<file path="src/rtl/demux_scan_seq.sv">
// demux_scan_seq
//   Sweep sequencer for a 1-to-8 demultiplexer. An accepted START latches the
//   A/B data pattern, then S steps through channels 0..7. On each channel E is
//   held high for DWELL cycles, and E is held low for GAP cycles between
//   channels. BUSY is high outside IDLE. DONE pulses for one cycle when the
//   sweep completes.
//
//   Optional feature: define DEMUX_SEQ_LOOP_EN to make the sweep wrap 7->0
//   and repeat until STOP or RST. In that mode DONE pulses once per lap.
//
// Parameters
//   DWELL : cycles E stays high per channel (1..255)
//   GAP   : cycles E stays low between channels (0..255)
// Ports
//   CLK        : clock, rising edge
//   RST        : synchronous active-high reset
//   START      : sweep request (ignored while BUSY)
//   STOP       : abort request (priority over all other transitions)
//   A_IN, B_IN : data pattern, latched on an accepted START
//   E, A, B, S : registered demux enable / data / channel select
//   BUSY       : high in every state except IDLE
//   DONE       : one-cycle completion pulse

module demux_scan_seq #(
   parameter int unsigned DWELL = 4,
   parameter int unsigned GAP   = 1
) (
   input  logic       CLK,
   input  logic       RST,
   input  logic       START,
   input  logic       STOP,
   input  logic       A_IN,
   input  logic       B_IN,
   output logic       E,
   output logic       A,
   output logic       B,
   output logic [2:0] S,
   output logic       BUSY,
   output logic       DONE
);

   typedef enum logic [1:0] {StIdle, StDrive, StGap, StDone} state_e;

   // With GAP = 0 this wraps to 255, but StGap is then never entered.
   localparam logic [7:0] DwellLast = 8'(DWELL - 1);
   localparam logic [7:0] GapLast   = 8'(GAP - 1);

   state_e     state_q, state_d;
   logic [7:0] cnt_q, cnt_d;
   logic       e_d, a_d, b_d, busy_d, done_d;
   logic [2:0] s_d;
   logic       dwell_end, gap_end, last_ch, step_d;

   assign dwell_end = (cnt_q == DwellLast);
   assign gap_end   = (cnt_q == GapLast);
   assign last_ch   = (S == 3'd7);

   // DRIVE -> DRIVE channel step, only reachable with GAP = 0
   assign step_d    = (state_q == StDrive) && (state_d == StDrive) && dwell_end;

   // State and output registers
   always_ff @(posedge CLK) begin
      if (RST) begin
         state_q <= StIdle;
         cnt_q   <= 8'd0;
         E       <= 1'b0;
         A       <= 1'b0;
         B       <= 1'b0;
         S       <= 3'd0;
         BUSY    <= 1'b0;
         DONE    <= 1'b0;
      end else begin
         state_q <= state_d;
         cnt_q   <= cnt_d;
         E       <= e_d;
         A       <= a_d;
         B       <= b_d;
         S       <= s_d;
         BUSY    <= busy_d;
         DONE    <= done_d;
      end
   end

   // Next-state logic
   always_comb begin
      state_d = state_q;
      unique case (state_q)
         StIdle: begin
            if (START && !STOP) state_d = StDrive;
         end
         StDrive: begin
            if (STOP) begin
               state_d = StIdle;
            end else if (dwell_end) begin
`ifdef DEMUX_SEQ_LOOP_EN
               state_d = (GAP != 0) ? StGap : StDrive;
`else
               if (last_ch) state_d = StDone;
               else         state_d = (GAP != 0) ? StGap : StDrive;
`endif
            end
         end
         StGap: begin
            if (STOP)         state_d = StIdle;
            else if (gap_end) state_d = StDrive;
         end
         StDone: begin
            state_d = StIdle;
         end
         default: state_d = StIdle;
      endcase
   end

   // Counter and registered-output next values
   always_comb begin
      // Counter restarts on every state entry, including a DRIVE->DRIVE step
      if (state_q == StIdle || state_d != state_q || step_d) cnt_d = 8'd0;
      else                                                   cnt_d = 8'(cnt_q + 8'd1);

      e_d    = (state_d == StDrive);
      busy_d = (state_d != StIdle);
      // Marks the end of the channel-7 dwell: completion (or one lap in loop mode)
      done_d = (state_q == StDrive) && !STOP && dwell_end && last_ch;

      s_d = S;
      a_d = A;
      b_d = B;
      if (state_d == StIdle || state_d == StDone) begin
         s_d = 3'd0;
         a_d = 1'b0;
         b_d = 1'b0;
      end else if (state_q == StIdle && state_d == StDrive) begin
         s_d = 3'd0;
         a_d = A_IN;
         b_d = B_IN;
      end else if (step_d || (state_q == StGap && state_d == StDrive)) begin
         s_d = S + 3'd1;
      end
   end

endmodule

</file>
<file path="config.mk">
export PLATFORM = ihp-sg13g2
export DESIGN_NAME = demux_scan_seq
export DESIGN_NICKNAME = d
export VERILOG_FILES = /design/src/rtl/demux_scan_seq.sv
export SDC_FILE = /design/constraint.sdc
export NUM_CORES = 1
export LEC_CHECK = 0
export ABC_AREA = 1
export BUFFER_PORTS_ARGS = -buffer_cell sg13g2_buf_4
export CAP_MARGIN = 30
export CORE_AREA = 20 20 83 86
export DETAILED_ROUTE_END_ITERATION = 16
export DIE_AREA = 0 0 103 106
export HOLD_SLACK_MARGIN = 0.03
export PLACE_DENSITY = 0.75
export REMOVE_ABC_BUFFERS = 1
export SYNTH_ARGS = -nofsm -noshare
export SYNTH_HDL_FRONTEND = slang
export SYNTH_SLANG_ARGS = --single-unit
</file>
<file path="constraint.sdc">
create_clock -name CLK -period 3.1 [get_ports CLK]
set_input_delay 0.155 -clock CLK [delete_from_list [all_inputs] [get_ports CLK]]
set_output_delay 0.155 -clock CLK [all_outputs]
set_load 0.02 [all_outputs]
</file>
Yosys cells after proc, flatten, opt, wreduce, memory -nomap -nowiden
Index checks and enable logic that the tools add are counted.
{ "totals": {"ff_bits": 18, "input_bits": 6, "out_inout_bits": 8, "word_cells": 45} }
{ "op_classes": {"addsub": 2, "eq_ne": 8, "n_mux": 7, "n_reduce_logical": 20} }
{ "op_table": {"columns": ["cell", "n"], "rows": [
  ["$mux W2", 5],
  ["$add A8 B1 Y8 const B", 1],
  ["$eq A8 B2 Y1 const B", 1],
  ["$logic_and A1 B1 Y1", 8],
  ["$logic_not A8 Y1", 1],
  ["$pmux W2 S4", 1],
  ["$eq A2 B2 Y1 const B", 3],
  ["$eq A2 B1 Y1 const B", 2],
  ["$logic_not A2 Y1", 2],
  ["$logic_or A1 B1 Y1", 4],
  ["$reduce_or A2 Y1", 2],
  ["$add A3 B1 Y3 const B", 1],
  ["$eq A3 B3 Y1 const B", 1],
  ["$reduce_or A3 Y1", 1],
  ["$ne A2 B2 Y1", 1],
  ["$reduce_bool A2 Y1", 1],
  ["$logic_not A1 Y1", 1],
  ["$mux W1", 1]
]} }

Logic depth before layout (Yosys ltp)
Gate-level depths: netlist (run 1).
{ "depth": {"depth_word": 10, "ltp_mapped": 11, "ltp_nobuf": 10} }

Worst setup path after synthesis (run 1)
Ideal clock, no wire load.
{ "synth_path": {"path_kind": "register -> register", "start": "reg state_q[0]", "end": "reg cnt_q[0]", "setup_ns": 0.119, "t_arrival_ns": 0.888, "required_ns": 2.981, "path_slack_ns": 2.093, "path_stages_with_launch": 10, "path_buffers": 1, "synth_period_minus_slack_ns": 1.007, "cell_sequence": "dfrbpq_1 inv_8 nand4_1 nor2b_1 nand2_2 inv_1 nand2_1 nand3_1 buf_4 nor2_2"} }
{ "synth_via": {"elab_chain_len": 8, "word_cells_on_any_way": 17, "classes_between": "eq/ne (5); mux (6); reduce/logical (6)"} }
{ "synth_rtl": {"columns": ["element", "line", "source"], "rows": [
  ["start, declared", "48", "state_e state_q, state_d;"],
  ["start signal, assigned", "64", "state_q <= StIdle;"],
  ["start signal, assigned", "73", "state_q <= state_d;"],
  ["$mux W2 (on tied branches)", "105, 94", null],
  ["$mux W2 (on tied branches)", "104, 92", null],
  ["$pmux W2 S4", "87", "unique case (state_q)"],
  ["$eq A2 B1 Y1", "59", "assign step_d = (state_q == StDrive) && (state_d == StDrive) && dwell_end;"],
  ["$logic_and A1 B1 Y1 (2 in a row)", "59", null],
  ["$logic_or A1 B1 Y1 *", "117", "if (state_q == StIdle || state_d != state_q || step_d) cnt_d = 8'd0;"],
  ["$reduce_or A2 Y1 (no line) *", null, null],
  ["end signal, assigned", "74", "cnt_q <= cnt_d;"],
  ["end, declared", "49", "logic [7:0] cnt_q, cnt_d;"]
]} }
Every way passes the cells marked *; elsewhere a longest branch is shown, timed or not.
A chain may end at the register's enable or synchronous reset.

Worst setup path in the final report (run 1)
{ "layout_path": {"start": "reg state_q[1]", "end": "reg cnt_q[4]"} }
The elaborated chain is that of the path after synthesis.

==> flow_summary.toml, run 1 <==
[sta]
rsz0062_at_grt = "false"
fin_crit_ns = 1.43
worst_pin_slew_ns = 0.473
drv_fanout = 0
fin_tns_setup_ns = 0
fin_crit_sh_pct = 46.3
fmax_mhz = 697
slew_violations = 0
holdWs_ns = 0.188
finalSetupViolations = 0
finalClockSkew_ns = 0.00673
fin_ws_ns = 1.67
relSlewSlack_pct = 81.1
hold_viol_final = 0

[yosys]
synth_top_area_share_pct = 53.9
synth_common_cells = "18 x dfrbpq_1, 11 x nor2_2, 10 x nand2_1"
yosysWarnings = 1
synthTopCellsByArea = "dfrbpq_1 54%, nor2_2 7.3%, nor2b_1 5.0%"
synth-seq-cells = 18
yosysMostFrequentCell = "dfrbpq_1"
synth_cell_types = 22
synth_top_area_cell = "dfrbpq_1"
syn_area_per_cell_um2 = 17.0
yosysSeqAreaShare_pct = 53.9
netlist_area_um2 = 1630
synth-main-ff-cell = "dfrbpq_1"
synthCells = 96

[final_layout]
antennaDiodeCount = 0
n_fill_cell = 220
multiInputGateArea_um2 = 657
area.sequential_um2 = 882
synthToLayoutAreaGrowth_pct = 21.6
drive_gt1_share_pct = 29.5
nNetsFinal = 138
final_core_util_pct = 52.7

[pwr]
p_int_uw = 357
clock_power_share_pct = 20.5
vdd_drop_max_uv = 1230
power_frac_comb_pct = 4.5
swShare_pct = 15.4
finalPower_uw = 423
pwr-share-seq_pct = 75.0
p_switching_uw = 65.0
power_density_nw_per_um2 = 213
p_leak_nw = 120

[setup_path]
worst-path-buf-inv = 2
reg2reg_depth = 8
endpoint_kind = "flip-flop"
slowest_stage = "nand3_1"
worstSetupStartpointType = "flip-flop"
crit_chain = "inv_2 -> nand4_1 -> nor2b_1 -> nand2_2 -> inv_1 -> nand2_1 -> nand3_1 -> nor2_2"
cp.required_ns = 3.16
critical-path-top-delay-family = "simple AND/OR/NAND/NOR gates"
worstSetupPathDepth = 8
worstPathMaxFanout = 8
max_stage_delay_ns = 0.39
cp.arrival_ns = 1.50
critical_path_class = "reg2reg"

[detailed_routing]
drt_iter0_drc = 49
detail-route-antenna-nets = 0
viasPerCell = 4.99
wl_metal4_um = 49
firstDrtPassIters = 4
routed-wl-metal3_um = 912
route.detailed.drc = 0
vias = 659
routed_wl_mm = 2.48
wl_metal2_mm = 1.52
wl_per_cell_um = 18.8

[grt]
antenna_found_initial = 0
grt_overflow = 0
first_global_vias = 675
grt_max_degree = 9
grtUsageTotal_pct = 3.53
grt_pass1_wl_mm = 4.00

[place]
portBuffers = 13
dp_hpwl_mm = 1.99
dp_slack_ns = 1.68
gp_congestion = 0.498

[worst_hold_path]
min_path_cells = 4
holdCritPathClass = "in2reg"

[floorplan]
io_pins = 14
die-height_um = 106
die_area_um2 = 10900
rows = 16
core_um2 = 3770
fp.dieW_um = 103
start_util_pct = 43.3
taps = 0

[clocking]
clk_path_buf_depth = 2
cts_root_buf = "buf_2"
cts.repair.resized = 0
clock-sinks = 18
cts_buffers = 5
h-tree-depth = 2
postCtsSetupRepairBufs = 0
clock_latency_ns = 0.20
path_clk_slew_ns = 0.06
holdBufCountCts = 0
cts_tree = "built"

[outcome]
outcome = "finished clean"

[job]
max_cap_violations = 0
==> path summary, 6_finish.rpt <==
| check | from | endpoint | slack (ns) |
|---|---|---|---|
| worst max-delay path | state_q[1] | cnt_q[4] | 1.67 |
| worst min-delay path | A_IN | A | 0.19 |
| worst max register to register | state_q[1] | cnt_q[4] | 1.67 |
| worst min register to register | cnt_q[0] | cnt_q[0] | 0.30 |
==> metrics by stage <==
stage	instance area, um2	instances
floorplan	1740	112
global placement	1930	125
detailed placement	1930	125
CTS	1990	132
global route	1990	132
finish	1990	132
==> per-layer routing <==
metal   vias to the layer above  share of wire (%)  track usage, %
Metal5                        -                  0               0
Metal4                        0                2.0               0
Metal3                       12                 37            4.77
Metal2                      279                 61            10.2
Metal1                      368                  -               -
==> cells by family after synthesis <==
logic type	Yosys count	share of synthesized area, %
flip-flops	18	53.9
AO/OA/AOI/OAI	5	2.77
AND/OR/NAND/NOR	53	30.3
buffers and inverters	11	5.44
XOR/XNOR	8	7.10
other	1	0.444
==> cell usage in the layout (no fill, tap or decap) <==
| cell | count |
|---|---|
| tiehi | 18 |
| nand4_1 | 1 |
| a21oi_1 | 3 |
| nor3_1 | 1 |
| xnor2_1 | 3 |
| nor2b_1 | 9 |
| nor2_2 | 11 |
| nor3_2 | 1 |
| and2_1 | 1 |
| nand3_1 | 8 |
| inv_8 | 1 |
| buf_4 | 13 |
| inv_1 | 9 |
| nor2_1 | 5 |
| buf_2 | 5 |
| nor2b_2 | 1 |
| dfrbpq_1 | 18 |
| nand2_1 | 10 |
| inv_4 | 1 |
| o21ai_1 | 2 |
| inv_2 | 1 |
| xor2_1 | 5 |
| nand2_2 | 5 |
==> worst reg2reg max path: stages (launching register included) <==
cell and delay (ns):
dfrbpq_1 0.22, inv_2 0.04, nand4_1 0.25, nor2b_1 0.15, nand2_2 0.05, inv_1 0.04, nand2_1 0.03, nand3_1 0.39
nor2_2 0.12
==> layout make-up <==
cell class / count / area share, %
clock buffers: 5 / 2.28
repair buffers: 13 / 9.49
clock inverters: 2 / 0.547
inverters: 10 / 3.74
flip-flops and latches: 18 / 44.3
multi-input cells: 66 / 33.0
tie cells: 18 / 6.57
==> sequential cells by signal (all words and copies together) (netlist names) <==
| register | flops |
|---|---|
| BUSY | 1 |
| cnt_q | 8 |
| B | 1 |
| state_q | 2 |
| S | 3 |
| DONE | 1 |
| E | 1 |
| A | 1 |
==> power groups by stage <==
stage,sequential [mW],combinational (mW),clock (mW)
after floorplan,0.323,0.0103,0
after global placement,0.322,0.0184,0
after detailed placement,0.322,0.0186,0
after CTS,0.317,0.0187,0.0895
after global routing,0.316,0.0212,0.0989
final,0.317,0.0190,0.0868
Note: power is estimated with default switching activity, not from simulation.
==> run 2, diff against run 1 <==
- ABC_AREA: 1 -> 0
- PLACE_DENSITY: 0.75 -> 0.83
- clock period: 3.1 -> 1.3 ns (I/O delays scaled with it)
==> run 2 against run 1 <==
Clock skew up 0.0057 ns. Maximum frequency up 17%. Synthesized area up 13%. Non-clock buffer count up 8. Highest routed layer unchanged. Utilization up 7.2 points. Worst setup slack worse by 1.6 ns. Hold slack worse by 0.049 ns. Routed wire length up 29%. Global-route usage up 0.79 points. Critical path type unchanged. Register-to-register slack worse by 1.6 ns. Combinational power rose to 2.7 times the previous value.
==> flow_summary.toml, run 2 <==
[outcome]
outcome = "finished clean"

[setup_path]
worstPathMaxFanout = 7
slowest_stage = "dfrbpq_1"
critical_path_class = "reg2reg"
cp.arrival_ns = 1.28
cp.required_ns = 1.35
crit_chain = "nor2b_1 -> and4_1 -> a221oi_1 -> or4_1 -> o21ai_1"
endpoint_kind = "flip-flop"
max_stage_delay_ns = 0.26
worstSetupStartpointType = "flip-flop"

[place]
dp_slack_ns = 0.0955
gp_congestion = 0.463
dp_cells = 146
dp_hpwl_mm = 2.48
portBuffers = 13
place_area_um2 = 2170

[floorplan]
rows = 16
taps = 0
core_um2 = 3770
start_util_pct = 48.9
die_area_um2 = 10900
die-height_um = 106
io_pins = 14
fp.dieW_um = 103

[grt]
antenna_found_initial = 0
grt_pass1_wl_mm = 5.08
grt_max_degree = 9
grtUsageTotal_pct = 4.32
first_global_vias = 852
grt_overflow = 0

[worst_hold_path]
holdCritPathClass = "in2reg"

[pwr]
p_switching_uw = 154
vdd_drop_max_uv = 2560
power_density_nw_per_um2 = 447
clock_power_share_pct = 20.3
p_int_uw = 855
pwr-share-seq_pct = 74.7
swShare_pct = 15.3
power_frac_comb_pct = 5.1
p_leak_nw = 106

[yosys]
synth-compound-area-share_pct = 10.4
yosysSeqAreaShare_pct = 47.8
synthTopCellsByArea = "dfrbpq_1 48%, nor2_1 5.9%, nand2_1 3.1%"
synth_cell_types = 32
synth_common_cells = "18 x dfrbpq_1, 15 x nor2_1, 8 x nand2_1"
synth-main-ff-cell = "dfrbpq_1"
synth_comb_area_leader = "simple AND/OR/NAND/NOR gates"
synth-seq-cells = 18
synth_top_area_share_pct = 47.8
netlist_area_um2 = 1850
synthSimpleGateAreaFrac_pct = 31.4
yosysWarnings = 1
synth_top_area_cell = "dfrbpq_1"
synthCells = 113
synth_xor_area_share_pct = 5.51
syn_area_per_cell_um2 = 16.3
synth_mux_area_share_pct = 1.97
yosysMostFrequentCell = "dfrbpq_1"

[sta]
relSlewSlack_pct = 84.9
hold_viol_final = 0
drv_fanout = 0
worst_pin_slew_ns = 0.379
fmax_mhz = 814
fin_crit_ns = 1.23
fin_ws_ns = 0.0709
finalSetupViolations = 0
fin_tns_setup_ns = 0
slew_violations = 0
finalClockSkew_ns = 0.0124
holdWs_ns = 0.139
fin_crit_sh_pct = 94.5
rsz0062_at_grt = "false"

[detailed_routing]
vias = 916
detail-route-antenna-nets = 0
route.detailed.drc = 0
wl_per_cell_um = 20.7
viasPerCell = 5.91
drt_iter0_drc = 78
firstDrtPassIters = 4
routed_wl_mm = 3.20

[final_layout]
final_cell_mix = "18 x tiehi, 16 x dfrbpq_1, 15 x nor2_1"
mostFrequentLayoutCell = "tiehi"
synthToLayoutAreaGrowth_pct = 22.5
n_fill_cell = 201
regMostFlops = "cnt_q"
largest_reg_flops = 8
drive_gt1_share_pct = 16.1
nNetsFinal = 161
stdcell_count = 155
finalInstanceArea_um2 = 2260
antennaDiodeCount = 0
top_regs = "cnt_q: 8 flops, S: 3 flops, state_q: 2 flops"

[job]
max_cap_violations = 0

[clocking]
cts_buffers = 5
h-tree-depth = 2
cts_tree = "built"
path_clk_slew_ns = 0.06
clk_path_buf_depth = 2
clock-sinks = 18
cts_root_buf = "buf_2"
clock_latency_ns = 0.20
-- run 2: cell count changes after synthesis, sizes merged, moves of 4 or more --
cell	before	now
nand2	15	9
nor2b	10	6
a21oi	3	7
and2	1	5
inv	10	3
-- run 2: final cells by class --
type | count | area [um2] | area share [%]
Sequential cell | 18 | 885 | 39.2
Clock inverter | 2 | 10.9 | 0.482
Multi-Input combinational cell | 88 | 916 | 40.5
Inverter | 3 | 16.3 | 0.722
Tie cell | 18 | 131 | 5.78
Clock buffer | 5 | 45.4 | 2.01
Timing Repair Buffer | 21 | 256 | 11.3
-- run 2: power by group through the flow --
stage,sequential (mW),combinational [mW],clock [mW]
after floorplan,0.767,0.0253,0
after global placement,0.766,0.0468,0
after detailed placement,0.766,0.0478,0
after CTS,0.753,0.0498,0.210
after global routing,0.752,0.0557,0.235
final,0.754,0.0511,0.205
-- run 2: metal layers --
metal	part of all wire [%]	global-route usage [%]	wire length, um	vias up
Metal1	-	-	-	479
Metal2	57	12.6	1830	412
Metal3	39	5.69	1250	25
Metal4	4.0	0	129	0
Metal5	0	0	0	-
-- run 2: worst max-delay path: cells and delay by family, from the launching register on --
family,cells,cell delay [ns]
DFF,1,0.26
AOI/OAI and AO/OA,2,0.23
and+or+nand+nor,3,0.60
-- run 2: cell families after synthesis --
kind of cell / after synthesis
flops: 18
mux: 2
buf+inv: 6
simple gates: 61
xor+xnor: 7
other cells: 1
compound gates: 18
-- run 2: stage by stage --
stage,power (mW),utilization (%)
finish,1.01,59.9
global route,1.04,59.9
CTS,1.01,59.4
detailed placement,0.814,57.5
global placement,0.813,57.5
floorplan,0.793,-
-- run 2: path summary, 6_finish.rpt --
| path | from | end | slack (ns) | cells past startpoint |
|---|---|---|---|---|
| worst max-delay path | state_q[0] | S[1] | 0.07 | 5 |
| worst min-delay path | A_IN | A | 0.14 | 4 |
| worst max register to register | state_q[0] | S[1] | 0.07 | 5 |
| worst min register to register | cnt_q[7] | cnt_q[7] | 0.36 | 2 |
-- run 2: repair_timing --
action,CTS,global route
setup endpoints to repair,0,1
endpoints found under the hold margin,2,0
gates resized for setup,0,3
hold buffers,1,0
setup buffers,0,1
==> run 3, diff against run 2 <==
- ABC_AREA: 0 -> 1
- PLACE_DENSITY: 0.83 -> 0.77
==> run 3 against run 2 <==
Worst setup slack improved by 0.050 ns. Critical endpoint is now cnt_q[6]. Total power fell by 0.72%. Critical path type unchanged. Utilization fell by 6.1 points.
==> flow_summary.toml, run 3 (synthesis gave the netlist of run 1 again) <==
[outcome]
outcome = "finished clean"

[worst_hold_path]
hold_end = "B"
hold_path.startpoint = "B_IN"
holdCritPathClass = "in2reg"
min_path_cells = 4

[clocking]
clk_path_buf_depth = 2
cts_buffers = 5
holdBufCountCts = 0
clock_latency_ns = 0.19
h-tree-depth = 2
cts_root_buf = "buf_2"
path_clk_slew_ns = 0.06
clock-sinks = 18
cts_tree = "built"

[pwr]
power_density_nw_per_um2 = 494
pwr-share-seq_pct = 75.4
power_frac_comb_pct = 4.6
p_leak_nw = 119
vdd_drop_max_uv = 2590
swShare_pct = 14.8
clock_power_share_pct = 20.0
p_switching_uw = 148
p_int_uw = 854

[sta]
worst_pin_slew_ns = 0.150
fin_crit_ns = 1.18
fin_crit_sh_pct = 90.7
finalClockSkew_ns = 0.00678
finalSetupViolations = 0
fmax_mhz = 848
fin_tns_setup_ns = 0
hold_viol_final = 0
relSlewSlack_pct = 94.0
drv_fanout = 0
rsz0062_at_grt = "false"
holdWs_ns = 0.100
slew_violations = 0
fin_ws_ns = 0.121

[place]
dp_cells = 127
portBuffers = 13
place_area_um2 = 1950
dp_hpwl_mm = 1.90
gp_congestion = 0.488
dp_slack_ns = 0.140

[final_layout]
drive_gt1_share_pct = 29.9
top_regs = "cnt_q: 8 flops, S: 3 flops, state_q: 2 flops"
regMostFlops = "cnt_q"
finalInstanceArea_um2 = 2030
nNetsFinal = 143
antennaDiodeCount = 0
largest_reg_flops = 8
stdcell_count = 137
synthToLayoutAreaGrowth_pct = 24.2
final_cell_mix = "18 x dfrbpq_1, 18 x tiehi, 13 x buf_4"

[floorplan]
fp.dieW_um = 103
rows = 16
core_um2 = 3770
die-height_um = 106
taps = 0
io_pins = 14
start_util_pct = 43.3
die_area_um2 = 10900

[setup_path]
r2r_end = "cnt_q[6]"
crit_chain = "nor2_2 -> nand2_1 -> nor2b_1 -> nand3_1 -> nand2_1 -> nand2_2 -> inv_1 -> nand2_1 -> nand3_1 -> buf_2 -> nor2_2"
cpMostUsedCell = "nand2_1"
r2r_slack_ns = 0.12
cp.required_ns = 1.38
cp.arrival_ns = 1.26
slowest_stage = "dfrbpq_1"
max_stage_delay_ns = 0.22
endpoint_kind = "flip-flop"
worstPathMaxFanout = 8
reg2reg_depth = 11
critical_path_class = "reg2reg"
worstSetupStartpointType = "flip-flop"
r2r-start = "cnt_q[4]"

[grt]
grt_pass1_wl_mm = 4.07
first_global_vias = 675
use_metal4_pct = 0
grt_max_degree = 9
antenna_found_initial = 0
use_metal3_pct = 4.97
grtUsagemetal2_pct = 10.4
grtUsageTotal_pct = 3.63
grt_overflow = 0
busiest_layer = "Metal2"

[detailed_routing]
wl_per_cell_um = 17.7
firstDrtPassIters = 4
vias = 656
route.detailed.drc = 0
detail-route-antenna-nets = 0
routed_wl_mm = 2.43
viasPerCell = 4.79
drt_iter0_drc = 30

[job]
max_cap_violations = 0
## run 3: changes by cell type in the layout (fill, tap and decap cells not counted), moves of 4 or more
| cell | delta |
|---|---|
| nor2_1 | -10 |
| nand2_2 | +5 |
| and2_1 | -4 |
| inv_1 | +4 |
| nor2_2 | +10 |
## run 3: power by group through the flow
stage	registers, mW	clock network [mW]	logic, mW
finish	0.756	0.200	0.0459
global route	0.755	0.226	0.0516
CTS	0.756	0.207	0.0454
detailed placement	0.768	0	0.0452
global placement	0.768	0	0.0446
floorplan	0.770	0	0.0245
## run 3: per-stage QoR
step	util, %	total power [mW]
finish	53.8	1.00
global route	53.8	1.03
CTS	53.1	1.01
detailed placement	51.6	0.813
global placement	51.6	0.813
floorplan	-	0.794
## run 3: worst max path at each step
| stage | cells after the start | slack [ns] | start | end |
|---|---|---|---|---|
| global route | 10 | 0.003 | cnt_q[6] | cnt_q[5] |
| finish | 11 | 0.12 | cnt_q[4] | cnt_q[6] |
| CTS | 10 | 0.11 | cnt_q[6] | cnt_q[6] |
| detailed placement | 10 | 0.14 | cnt_q[6] | cnt_q[5] |
| floorplan | 8 | 0.11 | state_q[0] | cnt_q[0] |
| global placement | 10 | 0.18 | cnt_q[6] | cnt_q[4] |
## run 3: timing repair
| action | CTS | global route |
|---|---|---|
| hold endpoints to repair | 0 | 0 |
| setup buffers | 0 | 3 |
| endpoints found under the setup margin | 0 | 11 |
| resized for setup | 0 | 1 |
## run 3: metal layers
layer | up-vias | part of all wire, % | wire length [um]
Metal1 | 376 | - | -
Metal2 | 267 | 60 | 1460
Metal3 | 13 | 38 | 929
Metal4 | 0 | 1.4 | 34
Metal5 | - | 0 | 0
## run 3: worst max-delay path, delay by kind of cell, from the launching register on
family / cells / cell delay, ns
DFF: 1 / 0.22
and+or+nand+nor: 9 / 0.65
buffers and inverters: 2 / 0.20
## run 3: area by class of cell
| class | instances | area (um2) |
|---|---|---|
| multi-input cells | 66 | 660 |
| flip-flops and latches | 18 | 882 |
| clock buffers | 5 | 45.4 |
| inverters | 10 | 74.4 |
| tie cells | 18 | 131 |
| repair buffers | 18 | 227 |
| clock inverters | 2 | 10.9 |
| fillers | 213 | 1740 |
